### config.mk
export PLATFORM = ihp-sg13g2
export DESIGN_NAME = ca4_top
export DESIGN_NICKNAME = d
export VERILOG_FILES = /design/src/rtl/ca4_top.sv
export SDC_FILE = /design/constraint.sdc
export NUM_CORES = 1
export LEC_CHECK = 0
export BUFFER_PORTS_ARGS = -buffer_cell sg13g2_buf_2
export CAP_MARGIN = 0
export CORE_AREA = 24 24 87 90
export CTS_CLUSTER_DIAMETER = 100
export CTS_CLUSTER_SIZE = 4
export DETAILED_ROUTE_END_ITERATION = 7
export DIE_AREA = 0 0 111 114
export PLACE_DENSITY_LB_ADDON = 0.25
export SLEW_MARGIN = 25
export SYNTH_ARGS = -nofsm -noshare
export SYNTH_HDL_FRONTEND = slang
export SYNTH_SLANG_ARGS = --single-unit
### constraint.sdc
create_clock -name clk -period 1 [get_ports clk]
set_input_delay 0.15 -clock clk [delete_from_list [all_inputs] [get_ports clk]]
set_output_delay 0.15 -clock clk [all_outputs]
set_load 0.01 [all_outputs]
### src/rtl/ca4_top.sv
// Serial frame receiver/forwarder: start bit, LEN_W-bit length (MSB first),
// then the payload bits are forwarded to SerOut one clock late.
module ca4_top #(
  parameter int LEN_W = 4
) (
  input  logic clk,
  input  logic rst,
  input  logic SerIn,
  output logic SerOut
);

  typedef enum logic [1:0] {
    IDLE = 2'd0,
    LEN  = 2'd1,
    DATA = 2'd2
  } state_t;

  localparam logic [LEN_W-1:0] LAST_LEN_BIT = LEN_W'(LEN_W - 1);
  localparam logic [LEN_W-1:0] ONE          = LEN_W'(1);

  state_t           r_state;
  logic [LEN_W-1:0] r_len;
  logic [LEN_W-1:0] r_cnt;
  logic             r_serout;

  // Length value including the bit being sampled this cycle.
  logic [LEN_W-1:0] w_len_next;
  assign w_len_next = {r_len[LEN_W-2:0], SerIn};

  always_ff @(posedge clk or negedge rst) begin
    if (!rst) begin
      r_state  <= IDLE;
      r_len    <= '0;
      r_cnt    <= '0;
      r_serout <= 1'b0;
    end else begin
      r_serout <= 1'b0;
      case (r_state)
        IDLE: begin
          if (!SerIn) begin
            r_state <= LEN;
            r_cnt   <= '0;
          end
        end
        LEN: begin
          r_len <= w_len_next;
          if (r_cnt == LAST_LEN_BIT) begin
            r_cnt   <= '0;
            r_state <= (w_len_next == '0) ? IDLE : DATA;
          end else begin
            r_cnt <= r_cnt + ONE;
          end
        end
        DATA: begin
          // Payload is copied verbatim; a 0 here never restarts framing.
          r_serout <= SerIn;
          if (r_cnt == r_len - ONE) begin
            r_cnt   <= '0;
            r_state <= IDLE;
          end else begin
            r_cnt <= r_cnt + ONE;
          end
        end
        default: begin
          r_state <= IDLE;
          r_cnt   <= '0;
        end
      endcase
    end
  end

  assign SerOut = r_serout;

endmodule

### ihp-sg13g2_excerpts/config.mk
# From ihp-sg13g2/config.mk (excerpt)
# The design's config.mk overrides what is set with ?=.
export DONT_USE_CELLS += \
sg13g2_lgcp_1 \
sg13g2_sighold \
sg13g2_slgcp_1 \
sg13g2_dfrbp_2
export CORE_MARGIN ?= 17.5
export PLACE_DENSITY ?= 0.65
export MIN_ROUTING_LAYER    ?= Metal2
export MAX_ROUTING_LAYER    ?= Metal5
### ihp-sg13g2_excerpts/tech.lef
# From ihp-sg13g2/lef/sg13g2_tech.lef (excerpt)
LAYER Metal1
  TYPE ROUTING ;
  DIRECTION HORIZONTAL ;
  PITCH 0.42 ;
  WIDTH 0.16 ;
END Metal1
LAYER Metal2
  TYPE ROUTING ;
  DIRECTION VERTICAL ;
  PITCH 0.48 ;
  WIDTH 0.20 ;
END Metal2
LAYER Metal3
  TYPE ROUTING ;
  DIRECTION HORIZONTAL ;
  PITCH 0.42 ;
  WIDTH 0.20 ;
END Metal3
LAYER Metal4
  TYPE ROUTING ;
  DIRECTION VERTICAL ;
  PITCH 0.48 ;
  WIDTH 0.20 ;
END Metal4
LAYER Metal5
  TYPE ROUTING ;
  DIRECTION HORIZONTAL ;
  PITCH 0.42 ;
  WIDTH 0.20 ;
END Metal5
# From ihp-sg13g2/lef/sg13g2_stdcell.lef (excerpt)
SITE CoreSite
  CLASS CORE ;
  SIZE 0.48 BY 3.78 ;
END CoreSite
### ihp-sg13g2_excerpts/setRC.tcl
# From ihp-sg13g2/setRC.tcl (excerpt)
# Resistance in kohm and capacitance in pF, per um of wire. Final timing uses extracted values instead.
set_layer_rc -layer Metal2 -resistance 2.53519E-03 -capacitance 1.69121E-04
set_layer_rc -layer Metal3 -resistance 1.54329E-03 -capacitance 1.82832E-04
set_layer_rc -layer Metal4 -resistance 6.31424E-04 -capacitance 1.66454E-04
set_layer_rc -layer Metal5 -resistance 6.84051E-04 -capacitance 8.57431E-05
set_wire_rc -signal -resistance 2.07259E-03 -capacitance 1.73072E-04
set_wire_rc -clock -resistance 2.48603E-03 -capacitance 1.44812E-04
### ihp-sg13g2_excerpts/cells.lib
/* Excerpt of the cell library that the flow read, with its values unchanged. It holds, for a
   selection of cell families, the type with the most total area after synthesis (run 1). It also
   covers part of the worst setup path after synthesis (run 1). Delay tables are given for some arcs
   of that path. Of an arc's conditions, only those that set its delay on the path are kept.
   Everything else is left out. */
/* ihp-sg13g2/lib/sg13g2_stdcell_typ_1p20V_25C.lib */
library (sg13g2_stdcell_typ_1p20V_25C) {
  delay_model : table_lookup;
  capacitive_load_unit (1,pf);
  leakage_power_unit : "1pW";
  time_unit : "1ns";
  voltage_unit : "1V";
  nom_temperature : 25;
  nom_voltage : 1.2;
  operating_conditions (sg13g2_stdcell_typ_1p20V_25C) {
    process : 1;
    temperature : 25;
    voltage : 1.2;
  }
  lu_table_template (TIMING_DELAY_7x7ds1) {
    variable_1 : input_net_transition;
    variable_2 : total_output_net_capacitance;
  }
  cell (sg13g2_dfrbpq_1) {
    area : 48.9888;
    cell_leakage_power : 510.516;
    pin (Q) {
      direction : "output";
      function : "IQ";
      timing () {
        related_pin : "CLK";
        timing_sense : non_unate;
        timing_type : rising_edge;
        cell_rise (TIMING_DELAY_7x7ds1) {
          index_1 ("0.0186, 0.0966, 0.174, 0.3294, 0.6408, 1.263, 2.5074");
          index_2 ("0.001, 0.0234, 0.039, 0.0648, 0.108, 0.18, 0.3");
          values ( \
            "0.156312, 0.221556, 0.264872, 0.336742, 0.456284, 0.655461, 0.98727", \
            "0.193883, 0.259702, 0.303134, 0.374646, 0.494267, 0.693571, 1.02603", \
            "0.219552, 0.28525, 0.328671, 0.400172, 0.519756, 0.718981, 1.05283", \
            "0.258003, 0.323679, 0.367198, 0.438686, 0.558207, 0.75734, 1.0894", \
            "0.313349, 0.378983, 0.422406, 0.494019, 0.613563, 0.812697, 1.14462", \
            "0.389671, 0.455303, 0.498808, 0.570266, 0.689911, 0.889149, 1.22102", \
            "0.492522, 0.55849, 0.601935, 0.673454, 0.793027, 0.992345, 1.32417" \
          );
        }
      }
    }
    pin (CLK) {
      direction : "input";
      capacitance : 0.00276968;
    }
    pin (D) {
      direction : "input";
      capacitance : 0.00141962;
    }
    pin (RESET_B) {
      direction : "input";
      capacitance : 0.00508666;
    }
    ff (IQ,IQN) {
      clear : "RESET_B'";
      clocked_on : "CLK";
      next_state : "D";
    }
  }
  cell (sg13g2_mux2_2) {
    area : 19.9584;
    cell_leakage_power : 309.292;
    pin (X) {
      direction : "output";
      function : "(!S*A0)+(S*A1)";
    }
    pin (A0) {
      direction : "input";
      capacitance : 0.00277208;
    }
    pin (A1) {
      direction : "input";
      capacitance : 0.00287527;
    }
    pin (S) {
      direction : "input";
      capacitance : 0.00504218;
    }
  }
  cell (sg13g2_nor2b_1) {
    area : 9.072;
    cell_leakage_power : 130.258;
    pin (Y) {
      direction : "output";
      function : "!(A+!B_N)";
    }
    pin (A) {
      direction : "input";
      capacitance : 0.00292348;
    }
    pin (B_N) {
      direction : "input";
      capacitance : 0.00226593;
    }
  }
  cell (sg13g2_o21ai_1) {
    area : 9.072;
    cell_leakage_power : 126.64;
    pin (Y) {
      direction : "output";
      function : "!((A1+A2)*B1)";
    }
    pin (A1) {
      direction : "input";
      capacitance : 0.00337155;
    }
    pin (A2) {
      direction : "input";
      capacitance : 0.0033406;
    }
    pin (B1) {
      direction : "input";
      capacitance : 0.00320963;
    }
  }
  cell (sg13g2_xnor2_1) {
    area : 14.5152;
    cell_leakage_power : 194.767;
    pin (Y) {
      direction : "output";
      function : "!(A^B)";
    }
    pin (A) {
      direction : "input";
      capacitance : 0.00562179;
    }
    pin (B) {
      direction : "input";
      capacitance : 0.00508831;
    }
  }
  cell (sg13g2_xor2_1) {
    area : 14.5152;
    pin (X) {
      direction : "output";
      function : "(A^B)";
      timing () {
        related_pin : "B";
        timing_sense : positive_unate;
        timing_type : combinational;
        when : "!A";
        cell_rise (TIMING_DELAY_7x7ds1) {
          index_1 ("0.0186, 0.0966, 0.174, 0.3294, 0.6408, 1.263, 2.5074");
          index_2 ("0.001, 0.0234, 0.039, 0.0648, 0.108, 0.18, 0.3");
          values ( \
            "0.0748588, 0.203347, 0.292217, 0.440351, 0.688996, 1.10486, 1.79748", \
            "0.106176, 0.236836, 0.326459, 0.474968, 0.723575, 1.1395, 1.83238", \
            "0.127468, 0.258204, 0.347816, 0.496313, 0.745252, 1.16054, 1.85355", \
            "0.158904, 0.289961, 0.379787, 0.528071, 0.776976, 1.1926, 1.8856", \
            "0.203132, 0.33678, 0.426962, 0.574869, 0.823816, 1.23898, 1.93141", \
            "0.26273, 0.40308, 0.493507, 0.641577, 0.890709, 1.30495, 1.99694", \
            "0.338786, 0.497061, 0.586137, 0.734581, 0.983348, 1.39776, 2.08997" \
          );
        }
      }
    }
    pin (A) {
      direction : "input";
      capacitance : 0.00574527;
    }
    pin (B) {
      direction : "input";
      capacitance : 0.00513561;
    }
  }
}
### Use of the excerpt's cells after synthesis (run 1)

Cells by type:

| library cell | number | total area (µm²) |
|---|---|---|
| dfrbpq_1 | 11 | 538.9 |
| mux2_2 | 3 | 59.9 |
| nor2b_1 | 6 | 54.4 |
| o21ai_1 | 6 | 54.4 |
| xnor2_1 | 3 | 43.5 |
| xor2_1 | 2 | 29.0 |
| other types (15) | 26 | 259.5 |
| total | 57 | 1,039.7 |

### Slew, load and delay along the worst setup path after synthesis (run 1)

Ideal clock, no wire load.

| start of the path | value |
|---|---|
| path type | register -> register |
| launch clock arrival | 0.0000 ns |

Arcs:

| library cell | arc | transitions | input slew (ns) | fanout | load (pF) | cell delay (ns) | arrival at the output (ns) |
|---|---|---|---|---|---|---|---|
| dfrbpq_1 | CLK -> Q | rise -> rise | 0.0000 | 5 | 0.0170 | 0.1939 | 0.1939 |
| xor2_1 | B -> X | rise -> rise | 0.0787 | 2 | 0.0080 | 0.1399 | 0.3338 |
| mux2_2 | S -> X | rise -> fall | 0.0967 | 1 | 0.0059 | 0.2017 | 0.5356 |
| a21oi_2 | A1 -> Y | fall -> rise | 0.0411 | 2 | 0.0069 | 0.0677 | 0.6032 |
| o21ai_1 | A1 -> Y | rise -> fall | 0.0597 | 3 | 0.0094 | 0.0980 | 0.7012 |
| o21ai_1 | A1 -> Y | fall -> rise | 0.0772 | 1 | 0.0014 | 0.0912 | 0.7924 |

| at the end point | value |
|---|---|
| data arrival time | 0.7924 ns |
| required time | 0.8724 ns |
| setup slack | 0.0800 ns |

==> results by group, run 1 <==
Status
  • Status: finished with violations
  • Failing checks: setup timing

GRT
  • GR Overflow Total: 0
  • First-pass GRT wire length: approximately 2900 um
  • Vias in the first global route: between 400 and 500
  • Largest net degree at the start of global routing: 8
  • Total GRT Usage: 2.186%
  • Initial antenna violation count: 0

Floorplan
  • Core ar.: 3803 um^2
  • Tap cells: 0
  • Die Y: 114 um
  • Total die area: 12,650 um^2
  • Die W: 111 um
  • IO Count: 4
  • Initial Util: 27.34%
  • Rows: 16

Yosys
  • Synth area leaders: dfrbpq_1 52%, mux2_2 5.8%, nor2b_1 5.2%
  • Mapped Cells: 57
  • Library cells used by synthesis: 21
  • Main synth FF type: dfrbpq_1
  • Yosys top cell by area: dfrbpq_1
  • Post-Syn Area: ~1000 um^2
  • Avg Inst Size Synth: 18.24 um^2
  • Net Count, Synth: 60
  • Commonest cells in the synthesized netlist: 11 x dfrbpq_1, 6 x nor2b_1, 6 x o21ai_1, 4 x nand2b_1
  • Top-count cell post-synth: dfrbpq_1
  • Post-synthesis register bit count: 11
  • Yosys top cell area share: roughly 52%
  • Sequential element share of the synthesized area: between 50% and 60%
  • Synth Warn #: 1

Power
  • Tot Pwr: 1.670 mW
  • LEAKAGE: 163.9 nW
  • PD cells: about 1400 nW/um^2
  • Peak supply drop: just over 6 mV

Routing
  • Vias post-DR: 449
  • WL final: around 1700 um
  • Starting DRT DRC Count: 33
  • Via density: 5.987
  • Antenna violation net count after detailed routing: 0
  • DRC: 0
  • Average wire per standard cell: 22.69 um
  • DR pass1 iterations: 4

Worst setup path
  • Crit-path slowest cell: dfrbpq_2
  • Cell family with most CP delay: compound AO/OA/AOI/OAI gates
  • Req. time, crit path: 1.05 ns
  • CP Cell Sequence: xor2_1 -> buf_1 -> nor4_2 -> a21oi_2 -> o21ai_1 -> a21oi_1
  • Worst endpoint data arrival time: around 1.1 ns
  • Buffers & Inverters on Critical Path: 1
  • Critical path endpoint category: flip-flop
  • CP Launch Type: flip-flop
  • Kind of critical path: reg2reg
  • Max Fanout on Critical Path: 4
  • Critical Path Max Stage Delay: 0.22 ns

Timing
  • Fin. max-slew vios: 0
  • Setup TNS: -0.05133 ns
  • Fin. Hold Viols: 0
  • Maximum achievable frequency: 0.9664 GHz
  • Crit share post-route: 103.5%
  • Minimum clock period: between 1 and 1.5 ns
  • RSZ-0062 raised after global routing: true
  • Final worst slack: -0.03472 ns
  • Setup violators final: 4
  • Worst slew pin tran: 0.1789 ns
  • Clock skew: about 0.0036 ns
  • Max-fanout violation count: 0
  • Relative slew slack: 92.87%

CTS
  • Later-pin clock latency in the skew report: 0.16 ns
  • CTS Hold Bufs: 0
  • CTS tree: done
  • Clock-pin slew on the worst setup and hold paths: 0.07 ns
  • Htree depth: 1
  • Clk root buf: buf_2
  • Clock buffer depth: 2
  • Clock Sinks: 11
  • Num CTS Buffers: 3

Cells and area
  • Final Net Count: slightly below 80
  • Area delta synth->final: 16.23%
  • Post-route design area: around 1200 um^2
  • Layout cell share with drive strength beyond 1: a little over a fifth
  • Antenna diodes: 0

Placed design
  • Placed instance area: 1132 um^2
  • Port Buffers: 3
  • GPL Wtd Cong: 0.4757
  • Dpl hpwl: around 1300 um

Flow run
  • Max-cap viol count: 0

Worst hold path
  • Hold WC Path Type: in2reg
==> flip-flops by register name (all words and copies together), names as in the netlist <==
name	cells
r_len	4
SerOut	1
r_cnt	4
r_state	2
==> worst register-to-register path, delay by kind of cell (launching register included) <==
family	cells	stage delay [ns]
compound gates	3	0.34
xor+xnor	1	0.11
buf+inv	1	0.09
flops	1	0.22
simple gates	1	0.15
==> repair_timing <==
item	CTS	global route
setup buffers	0	2
setup endpoints to repair	3	5
pin swaps	2	4
gates cloned	0	0
gates resized for setup	3	3
==> metal layers <==
metal   GRT usage (%)  vias up  wire length, um  share of wire (%)
Metal5              0        -                0                  0
Metal4              0        0               35                2.1
Metal3          3.836        6              807                 47
Metal2          5.052      202              859                 50
Metal1              -      241                -                  -
==> final timing paths <==
kind	start	to	slack, ns	depth (start not counted)
hold reg to reg	r_state[1]$_DFFE_PN0P_	r_state[0]$_DFFE_PN0P_	0.33	1
min in group asynchronous	rst	r_cnt[2]$_DFFE_PN0P_	0.22	1
setup / recovery	r_len[2]$_DFFE_PN0P_	r_cnt[0]$_DFFE_PN0P_	-0.03	6
hold / removal	SerIn	r_len[0]$_DFFE_PN0P_	0.20	2
max in group asynchronous	rst	r_cnt[1]$_DFFE_PN0P_	0.55	2
setup reg to reg	r_len[2]$_DFFE_PN0P_	r_cnt[0]$_DFFE_PN0P_	-0.03	6
==> final cells by class <==
| cell class | count | area, um^2 |
|---|---|---|
| timing repair buffer | 14 | 107.1 |
| inverter | 2 | 10.89 |
| clock inverter | 1 | 5.443 |
| clock buffer | 3 | 27.22 |
| fill | 268 | 2595 |
| sequential | 11 | 544.3 |
| multi-input combinational | 44 | 513.5 |
==> cell families (layout without fill, tap and decap cells) <==
kind of cell | after synthesis | count (layout) | share of synthesized area, %
mux | 5 | 5 | 9.250
simple gates | 23 | 23 | 20.42
buf+inv | 2 | 20 | 1.047
flops | 11 | 11 | 51.83
compound gates | 11 | 11 | 10.47
xor+xnor | 5 | 5 | 6.981
==> cell usage in the layout (no fill, tap or decap) <==
cell type	n
buf_1	11
dfrbpq_1	8
nor2b_1	6
o21ai_1	6
buf_2	6
nand2b_1	4
xnor2_1	3
mux2_2	3
inv_1	3
nor2_1	3
dfrbpq_2	3
xor2_1	2
a21oi_2	2
nand2_1	2
a21oi_1	2
mux2_1	2
and2_1	1
nor4_2	1
nor3_2	1
nand4_1	1
nand3_1	1
and4_1	1
nor3_1	1
or3_1	1
a21o_1	1
==> power by group <==
group,internal (mW),switching (mW)
sequential,0.820,0.0942
clock,0.0630,0.0914
combinational,0.331,0.270
total,1.21,0.456
==> per-stage QoR <==
| step | util, % | std cells | hold slack, ns | setup slack (ns) |
|---|---|---|---|---|
| after floorplan | - | 57 | 0.2470 | 0.08005 |
| after global placement | 29.77 | 69 | 0.3137 | 0.008216 |
| after detailed placement | 29.77 | 69 | 0.3157 | 0.007340 |
| after CTS | 30.92 | 73 | 0.1931 | 0.0003872 |
| after global routing | 31.77 | 75 | 0.1924 | -0.1245 |
| final | 31.77 | 75 | 0.1993 | -0.03472 |
(Power assumes the default switching activity.)
==> run 2: changes to the inputs <==
Settings changed: RECOVER_POWER set to 100, REMOVE_ABC_BUFFERS set to 1.
==> run 2 against run 1 <==
The flow still finishes with violations (setup timing); clock-buffer cell count did not move; sequential power is essentially flat; final area decreased by 0.30%; die area did not move; cell count unchanged; maximum frequency shrank 0.32%; combinational power hardly changed; first-iteration DRC count is 9.1% lower; via count increased by 1.6%; wire length decreased by 0.35%; core utilization fell by 0.095 points; hold slack lost 0.0018 ns; critical path type unchanged; largest power group unchanged; highest routed layer unchanged.
==> results by group, run 2 (same netlist as run 1, synthesis figures left out) <==
Routing
  • Vias post-DR: 456 (+1.6%)
  • Routed wl Metal4: 55 um (+57%)
  • DR pass1 iterations: 4 (unchanged)
  • WL final: 1696 um (-0.35%)
  • Antenna violation net count after detailed routing: 0 (unchanged)
  • DRC: 0 (unchanged)
  • Metal3 WL post-DR: 813 um (+0.74%)
  • Sum of routed wire segments on Metal2: 827 um (-3.7%)
  • Via density: 6.080 (+1.6%)
  • Starting DRT DRC Count: 30 (-9.1%)
  • Average wire per standard cell: 22.61 um (-0.35%)

Timing
  • Max-fanout violation count: 0 (unchanged)
  • Maximum achievable frequency: 0.9633 GHz (-0.32%)
  • Hold slack: 0.1976 ns (-0.001774 ns)
  • Fin. Hold Viols: 0 (unchanged)
  • Clock skew: 0.004120 ns (+0.0004903 ns)
  • Worst slew pin tran: 0.1974 ns (+0.01850 ns)
  • Crit share post-route: 103.8% (+0.34 points)
  • Fin. max-slew vios: 0 (unchanged)
  • Setup violators final: 3 (-1)
  • Relative slew slack: 92.13% (-0.74 points)
  • Final worst slack: -0.03808 ns (-0.003363 ns)
  • Minimum clock period: 1.038 ns (+0.003363 ns)
  • RSZ-0062 raised after global routing: true

Worst setup path
  • CP Launch Type: flip-flop
  • Buffers & Inverters on Critical Path: 1 (unchanged)
  • CP Cell Sequence: xor2_1 -> buf_1 -> nor4_2 -> a21oi_2 -> o21ai_1 -> a21oi_1
  • Kind of critical path: reg2reg
  • Worst endpoint data arrival time: 1.09 ns (about the same)
  • Max Fanout on Critical Path: 4 (unchanged)
  • Req. time, crit path: 1.05 ns (about the same)
  • Worst Reg-to-Reg Cells: 6 (unchanged)
  • Critical Path Max Stage Delay: 0.22 ns (about the same)
  • Critical path endpoint category: flip-flop
  • Worst r2r src: r_len[2]$_DFFE_PN0P_
  • Cell family with most CP delay: compound AO/OA/AOI/OAI gates
  • RR Endpoint: r_cnt[0]$_DFFE_PN0P_
  • R2r setup slk: -0.04 ns (about the same)
  • Crit-path slowest cell: dfrbpq_2
  • Worst setup path startpoint: r_len[2]$_DFFE_PN0P_

CTS
  • CTS tree: done
  • CTS Hold Bufs: 0 (unchanged)
  • Clock-pin slew on the worst setup and hold paths: 0.07 ns (about the same)
  • Later-pin clock latency in the skew report: 0.17 ns (about the same)
  • Num CTS Buffers: 3 (unchanged)
  • Htree depth: 1 (unchanged)
  • Clock Sinks: 11 (unchanged)
  • Clock buffer depth: 2 (unchanged)
  • Clk root buf: buf_2

Floorplan
  • Core ar.: 3803 um^2 (unchanged)
  • Total die area: 12,650 um^2 (unchanged)
  • Die Y: 114 um (unchanged)
  • Rows: 16 (unchanged)
  • Tap cells: 0 (unchanged)
  • Initial Util: 27.34% (unchanged)
  • IO Count: 4 (unchanged)
  • Die W: 111 um (unchanged)

Placed design
  • Port Buffers: 3 (unchanged)
  • Placed instance area: 1132 um^2 (unchanged)
  • GPL Wtd Cong: 0.4757 (unchanged)
  • Dpl hpwl: 1267 um (unchanged)

Power
  • Peak supply drop: 6.158 mV (+0.40%)
  • LEAKAGE: 163.8 nW (about the same)
  • PD cells: 1387 nW/um^2 (+0.35%)

Cells and area
  • Layout cell share with drive strength beyond 1: 18.67% (-2.7 points)
  • Final Net Count: 79 (unchanged)
  • Fill count: 269 (+0.37%)
  • Biggest regs: r_cnt x4, r_len x4, r_state x2
  • Post-route design area: 1205 um^2 (-0.30%)
  • Most common cell after layout, fill and taps aside: buf_1
  • Antenna diodes: 0 (unchanged)
  • Commonest cells after routing, fill and taps aside: 13 x buf_1, 8 x dfrbpq_1, 6 x nor2b_1, 6 x o21ai_1
  • Final Core Density: 31.68% (-0.095 points)
  • Area delta synth->final: 15.88%

GRT
  • First-pass GRT wire length: 2908 um (unchanged)
  • Total GRT Usage: 2.186% (unchanged)
  • Vias in the first global route: 482 (unchanged)
  • Largest net degree at the start of global routing: 8 (unchanged)
  • Initial antenna violation count: 0 (unchanged)
  • GR Overflow Total: 0 (unchanged)

Worst hold path
  • Hold path endpoint: r_len[0]$_DFFE_PN0P_
  • Worst hold path startpoint: SerIn
  • Hold WC Path Type: in2reg
  • Worst Hold Depth: 2 (unchanged)

Flow run
  • Max-cap viol count: 0 (unchanged)

Status
  • Status: finished with violations
  • Failing checks: setup timing
==> run 2: changes by cell type in the layout (fill, tap and decap cells not counted) <==
cell / before / now
buf_1: 11 / 13
buf_2: 6 / 4
==> run 2: timing repair <==
item                                    CTS  global route
setup buffers                             0             2
pin swaps                                 2             4
gates resized for setup                   3             3
endpoints found under the setup margin    3             5
==> run 2: final cells by class <==
class	count	area (um^2)	area share [%]
clock inverter	1	5.443	0.4518
clock buffer	3	27.22	2.259
timing repair buffer	14	103.4	8.584
multi-input combinational	44	513.5	42.62
inverter	2	10.89	0.9036
sequential	11	544.3	45.18
==> run 2: metrics by stage <==
| step | std cells | TNS, ns | power (mW) | setup WS [ns] |
|---|---|---|---|---|
| finish | 75 | -0.05993 | 1.671 | -0.03808 |
| global route | 75 | -0.4498 | 1.794 | -0.1245 |
| CTS | 73 | 0 | 1.647 | 0.0003872 |
| detailed placement | 69 | 0 | 1.475 | 0.007340 |
| global placement | 69 | 0 | 1.472 | 0.008216 |
| floorplan | 57 | 0 | 1.318 | 0.08005 |
==> run 2: how the worst max path moves through the flow <==
stage | to | slack [ns] | cells past startpoint
after global placement | r_cnt[3]$_DFFE_PN0P_ | 0.008 | 5
after floorplan | r_cnt[3]$_DFFE_PN0P_ | 0.08 | 5
after global routing | r_cnt[0]$_DFFE_PN0P_ | -0.12 | 6
after CTS | r_cnt[3]$_DFFE_PN0P_ | 0.0004 | 5
final | r_cnt[0]$_DFFE_PN0P_ | -0.04 | 6
after detailed placement | r_cnt[0]$_DFFE_PN0P_ | 0.007 | 5
==> run 2: where the power goes <==
| part | switching (mW) | internal (mW) |
|---|---|---|
| clock | 0.0935 | 0.0630 |
| sequential | 0.0939 | 0.820 |
| combinational | 0.271 | 0.330 |
==> run 2: per-layer routing <==
layer | track usage (%) | part of all wire [%] | vias to the layer above
Metal1 | - | - | 242
Metal5 | 0 | 0 | -
Metal4 | 0 | 3.2 | 0
Metal2 | 5.052 | 49 | 202
Metal3 | 3.836 | 48 | 12
==> run 3: changes to the inputs <==
Settings changed: CELL_PAD_IN_SITES_DETAIL_PLACEMENT set to 1, CELL_PAD_IN_SITES_GLOBAL_PLACEMENT set to 2.
==> run 3 against run 2 <==
The run now ends clean; clock skew is 0.0046 ns higher; hold slack better by 0.012 ns; clock power is 5% lower; setup slack better by 0.039 ns; via count is 2.6% lower; die area stayed put; combinational power is 0.8% higher; cell count stayed put; sequential share of layout area is 0.22 points higher; core utilization hardly changed; largest power group unchanged.
==> results by group, run 3 (same netlist as run 1, synthesis figures left out) <==
Cells and area
  • Commonest cells after routing, fill and taps aside: 12 x buf_1, 7 x dfrbpq_1, 6 x nor2b_1, 6 x o21ai_1, 5 x buf_2
  • Final std cells w/o fill: 75 (unchanged)
  • Final Net Count: 79 (unchanged)
  • Most common cell after layout, fill and taps aside: buf_1
  • Biggest regs: r_cnt x4, r_len x4, r_state x2
  • Antenna diodes: 0 (unchanged)
  • Area delta synth->final: 15.71%
  • Layout cell share with drive strength beyond 1: 20.00% (+1.3 points)

Timing
  • Fin. Hold Viols: 0 (unchanged)
  • Minimum clock period: 0.9990 ns (-0.03905 ns)
  • RSZ-0062 raised after global routing: true
  • Relative slew slack: 91.10% (-1.0 points)
  • Maximum achievable frequency: 1.001 GHz (+3.9%)
  • Crit share post-route: 99.90% (-3.9 points)
  • Setup violators final: 0 (-3)
  • Hold slack: 0.2100 ns (+0.01244 ns)
  • Max-fanout violation count: 0 (unchanged)
  • Fin. max-slew vios: 0 (unchanged)
  • Clock skew: 0.008690 ns (+0.004570 ns)
  • Worst slew pin tran: 0.2233 ns (+0.02590 ns)

Routing
  • Antenna violation net count after detailed routing: 0 (unchanged)
  • Via density: 5.920 (-2.6%)
  • Vias post-DR: 444 (-2.6%)
  • DRC: 0 (unchanged)
  • WL final: 1659 um (-2.2%)
  • DR pass1 iterations: 4 (unchanged)
  • Average wire per standard cell: 22.12 um (-2.2%)
  • Starting DRT DRC Count: 46 (+53%)

GRT
  • Total GRT Usage: 2.062% (-0.12 points)
  • Vias in the first global route: 504 (+4.6%)
  • GR Overflow Total: 0 (unchanged)
  • Largest net degree at the start of global routing: 9 (+1)
  • First-pass GRT wire length: 2844 um (-2.2%)
  • Initial antenna violation count: 0 (unchanged)

Worst setup path
  • Worst endpoint data arrival time: 1.04 ns (-0.05 ns)
  • Worst setup path startpoint: r_cnt[2]$_DFFE_PN0P_
  • Worst r2r src: r_cnt[2]$_DFFE_PN0P_
  • CP Launch Type: flip-flop
  • Req. time, crit path: 1.04 ns (about the same)
  • Max Fanout on Critical Path: 3 (-1)
  • Critical path endpoint category: flip-flop
  • Kind of critical path: reg2reg

Power
  • Tot Pwr: 1.662 mW (-0.54%)
  • Cell Int Power: 1.218 mW (+0.45%)
  • Peak supply drop: 4.646 mV (-25%)
  • PD cells: 1382 nW/um^2 (-0.39%)
  • Sw power: 0.4436 mW (-3.2%)
  • Flop pwr share: 54.6% (about the same)
  • Combinational Power Share: 36.5% (+0.6 points)
  • Clk pwr share: 8.9% (-0.5 points)
  • Switching Fraction: 26.69% (-0.72 points)
  • LEAKAGE: 160.2 nW (-2.2%)

Worst hold path
  • Worst hold path startpoint: SerIn
  • Hold WC Path Type: in2reg

Floorplan
  • Die Y: 114 um (unchanged)
  • Tap cells: 0 (unchanged)
  • Rows: 16 (unchanged)
  • Initial Util: 27.34% (unchanged)
  • Total die area: 12,650 um^2 (unchanged)
  • Core ar.: 3803 um^2 (unchanged)
  • Die W: 111 um (unchanged)
  • IO Count: 4 (unchanged)

Placed design
  • Dpl hpwl: 1295 um (+2.2%)
  • GPL Wtd Cong: 0.4586 (-3.6%)
  • Port Buffers: 3 (unchanged)
  • Placed insts: 70 (+1.4%)

CTS
  • Clk root buf: buf_2
  • CTS tree: done
  • Num CTS Buffers: 3 (unchanged)
  • Clock buffer depth: 2 (unchanged)
  • Later-pin clock latency in the skew report: 0.16 ns (about the same)
  • Clock-pin slew on the worst setup and hold paths: 0.07 ns (about the same)
  • Htree depth: 1 (unchanged)
  • Clock Sinks: 11 (unchanged)

Status
  • Status: finished, final reports clean

Flow run
  • Max-cap viol count: 0 (unchanged)
## run 3: worst paths after layout
path | end | slack [ns] | cells past startpoint
hold / removal | r_len[0]$_DFFE_PN0P_ | 0.21 | 2
hold reg to reg | r_state[0]$_DFFE_PN0P_ | 0.32 | 1
setup reg to reg | r_cnt[1]$_DFFE_PN0P_ | 0.001 | 5
max in group asynchronous | r_cnt[0]$_DFFE_PN0P_ | 0.50 | 2
setup / recovery | r_cnt[1]$_DFFE_PN0P_ | 0.001 | 5
min in group asynchronous | r_len[2]$_DFFE_PN0P_ | 0.34 | 1
## run 3: routing by layer
layer / global-route usage, % / share of wire [%] / vias up / routed length [um]
Metal1: - / - / 242 / -
Metal2: 5.091 / 54 / 196 / 896
Metal3: 3.382 / 45 / 6 / 741
Metal4: 0 / 1.3 / 0 / 21
Metal5: 0 / 0 / - / 0
## run 3: final cells by class
type                       count  area [um^2]
clock buffer                   3        27.22
clock inverter                 1        5.443
fill                         283         2600
inverter                       2        10.89
multi-input combinational     44        508.0
sequential                    11        546.1
timing repair buffer          14        105.2
## run 3: repair_timing
item,4_1_cts,5_1_grt
pin swaps,2,3
gates resized for setup,2,4
setup buffers,0,1
hold buffers,0,0
cloned,0,0
setup endpoints to repair,3,5
## run 3: through the flow
stage	setup TNS, ns	area, um^2	worst slack, ns	utilization, %
floorplan	0	1040	0.08005	-
global placement	-0.0004354	1141	-0.0004354	30.01
detailed placement	-0.008858	1141	-0.004950	30.01
CTS	0	1183	0.002682	31.11
global route	-0.2169	1203	-0.06222	31.63
finish	0	1203	0.0009626	31.63
## run 3: worst max-delay path, stage by stage (launching register included)
cell and delay [ns]:
dfrbpq_2 0.21, xor2_1 0.15, mux2_2 0.21, a21oi_2 0.08, o21ai_1 0.13, o21ai_1 0.10
## run 3: power groups by stage
| stage | Combinational (mW) | Sequential (mW) | Clock, mW |
|---|---|---|---|
| after floorplan | 0.408 | 0.910 | 0 |
| after global placement | 0.586 | 0.909 | 0 |
| after detailed placement | 0.579 | 0.914 | 0 |
| after CTS | 0.583 | 0.912 | 0.155 |
| after global routing | 0.691 | 0.928 | 0.172 |
| final | 0.606 | 0.907 | 0.149 |
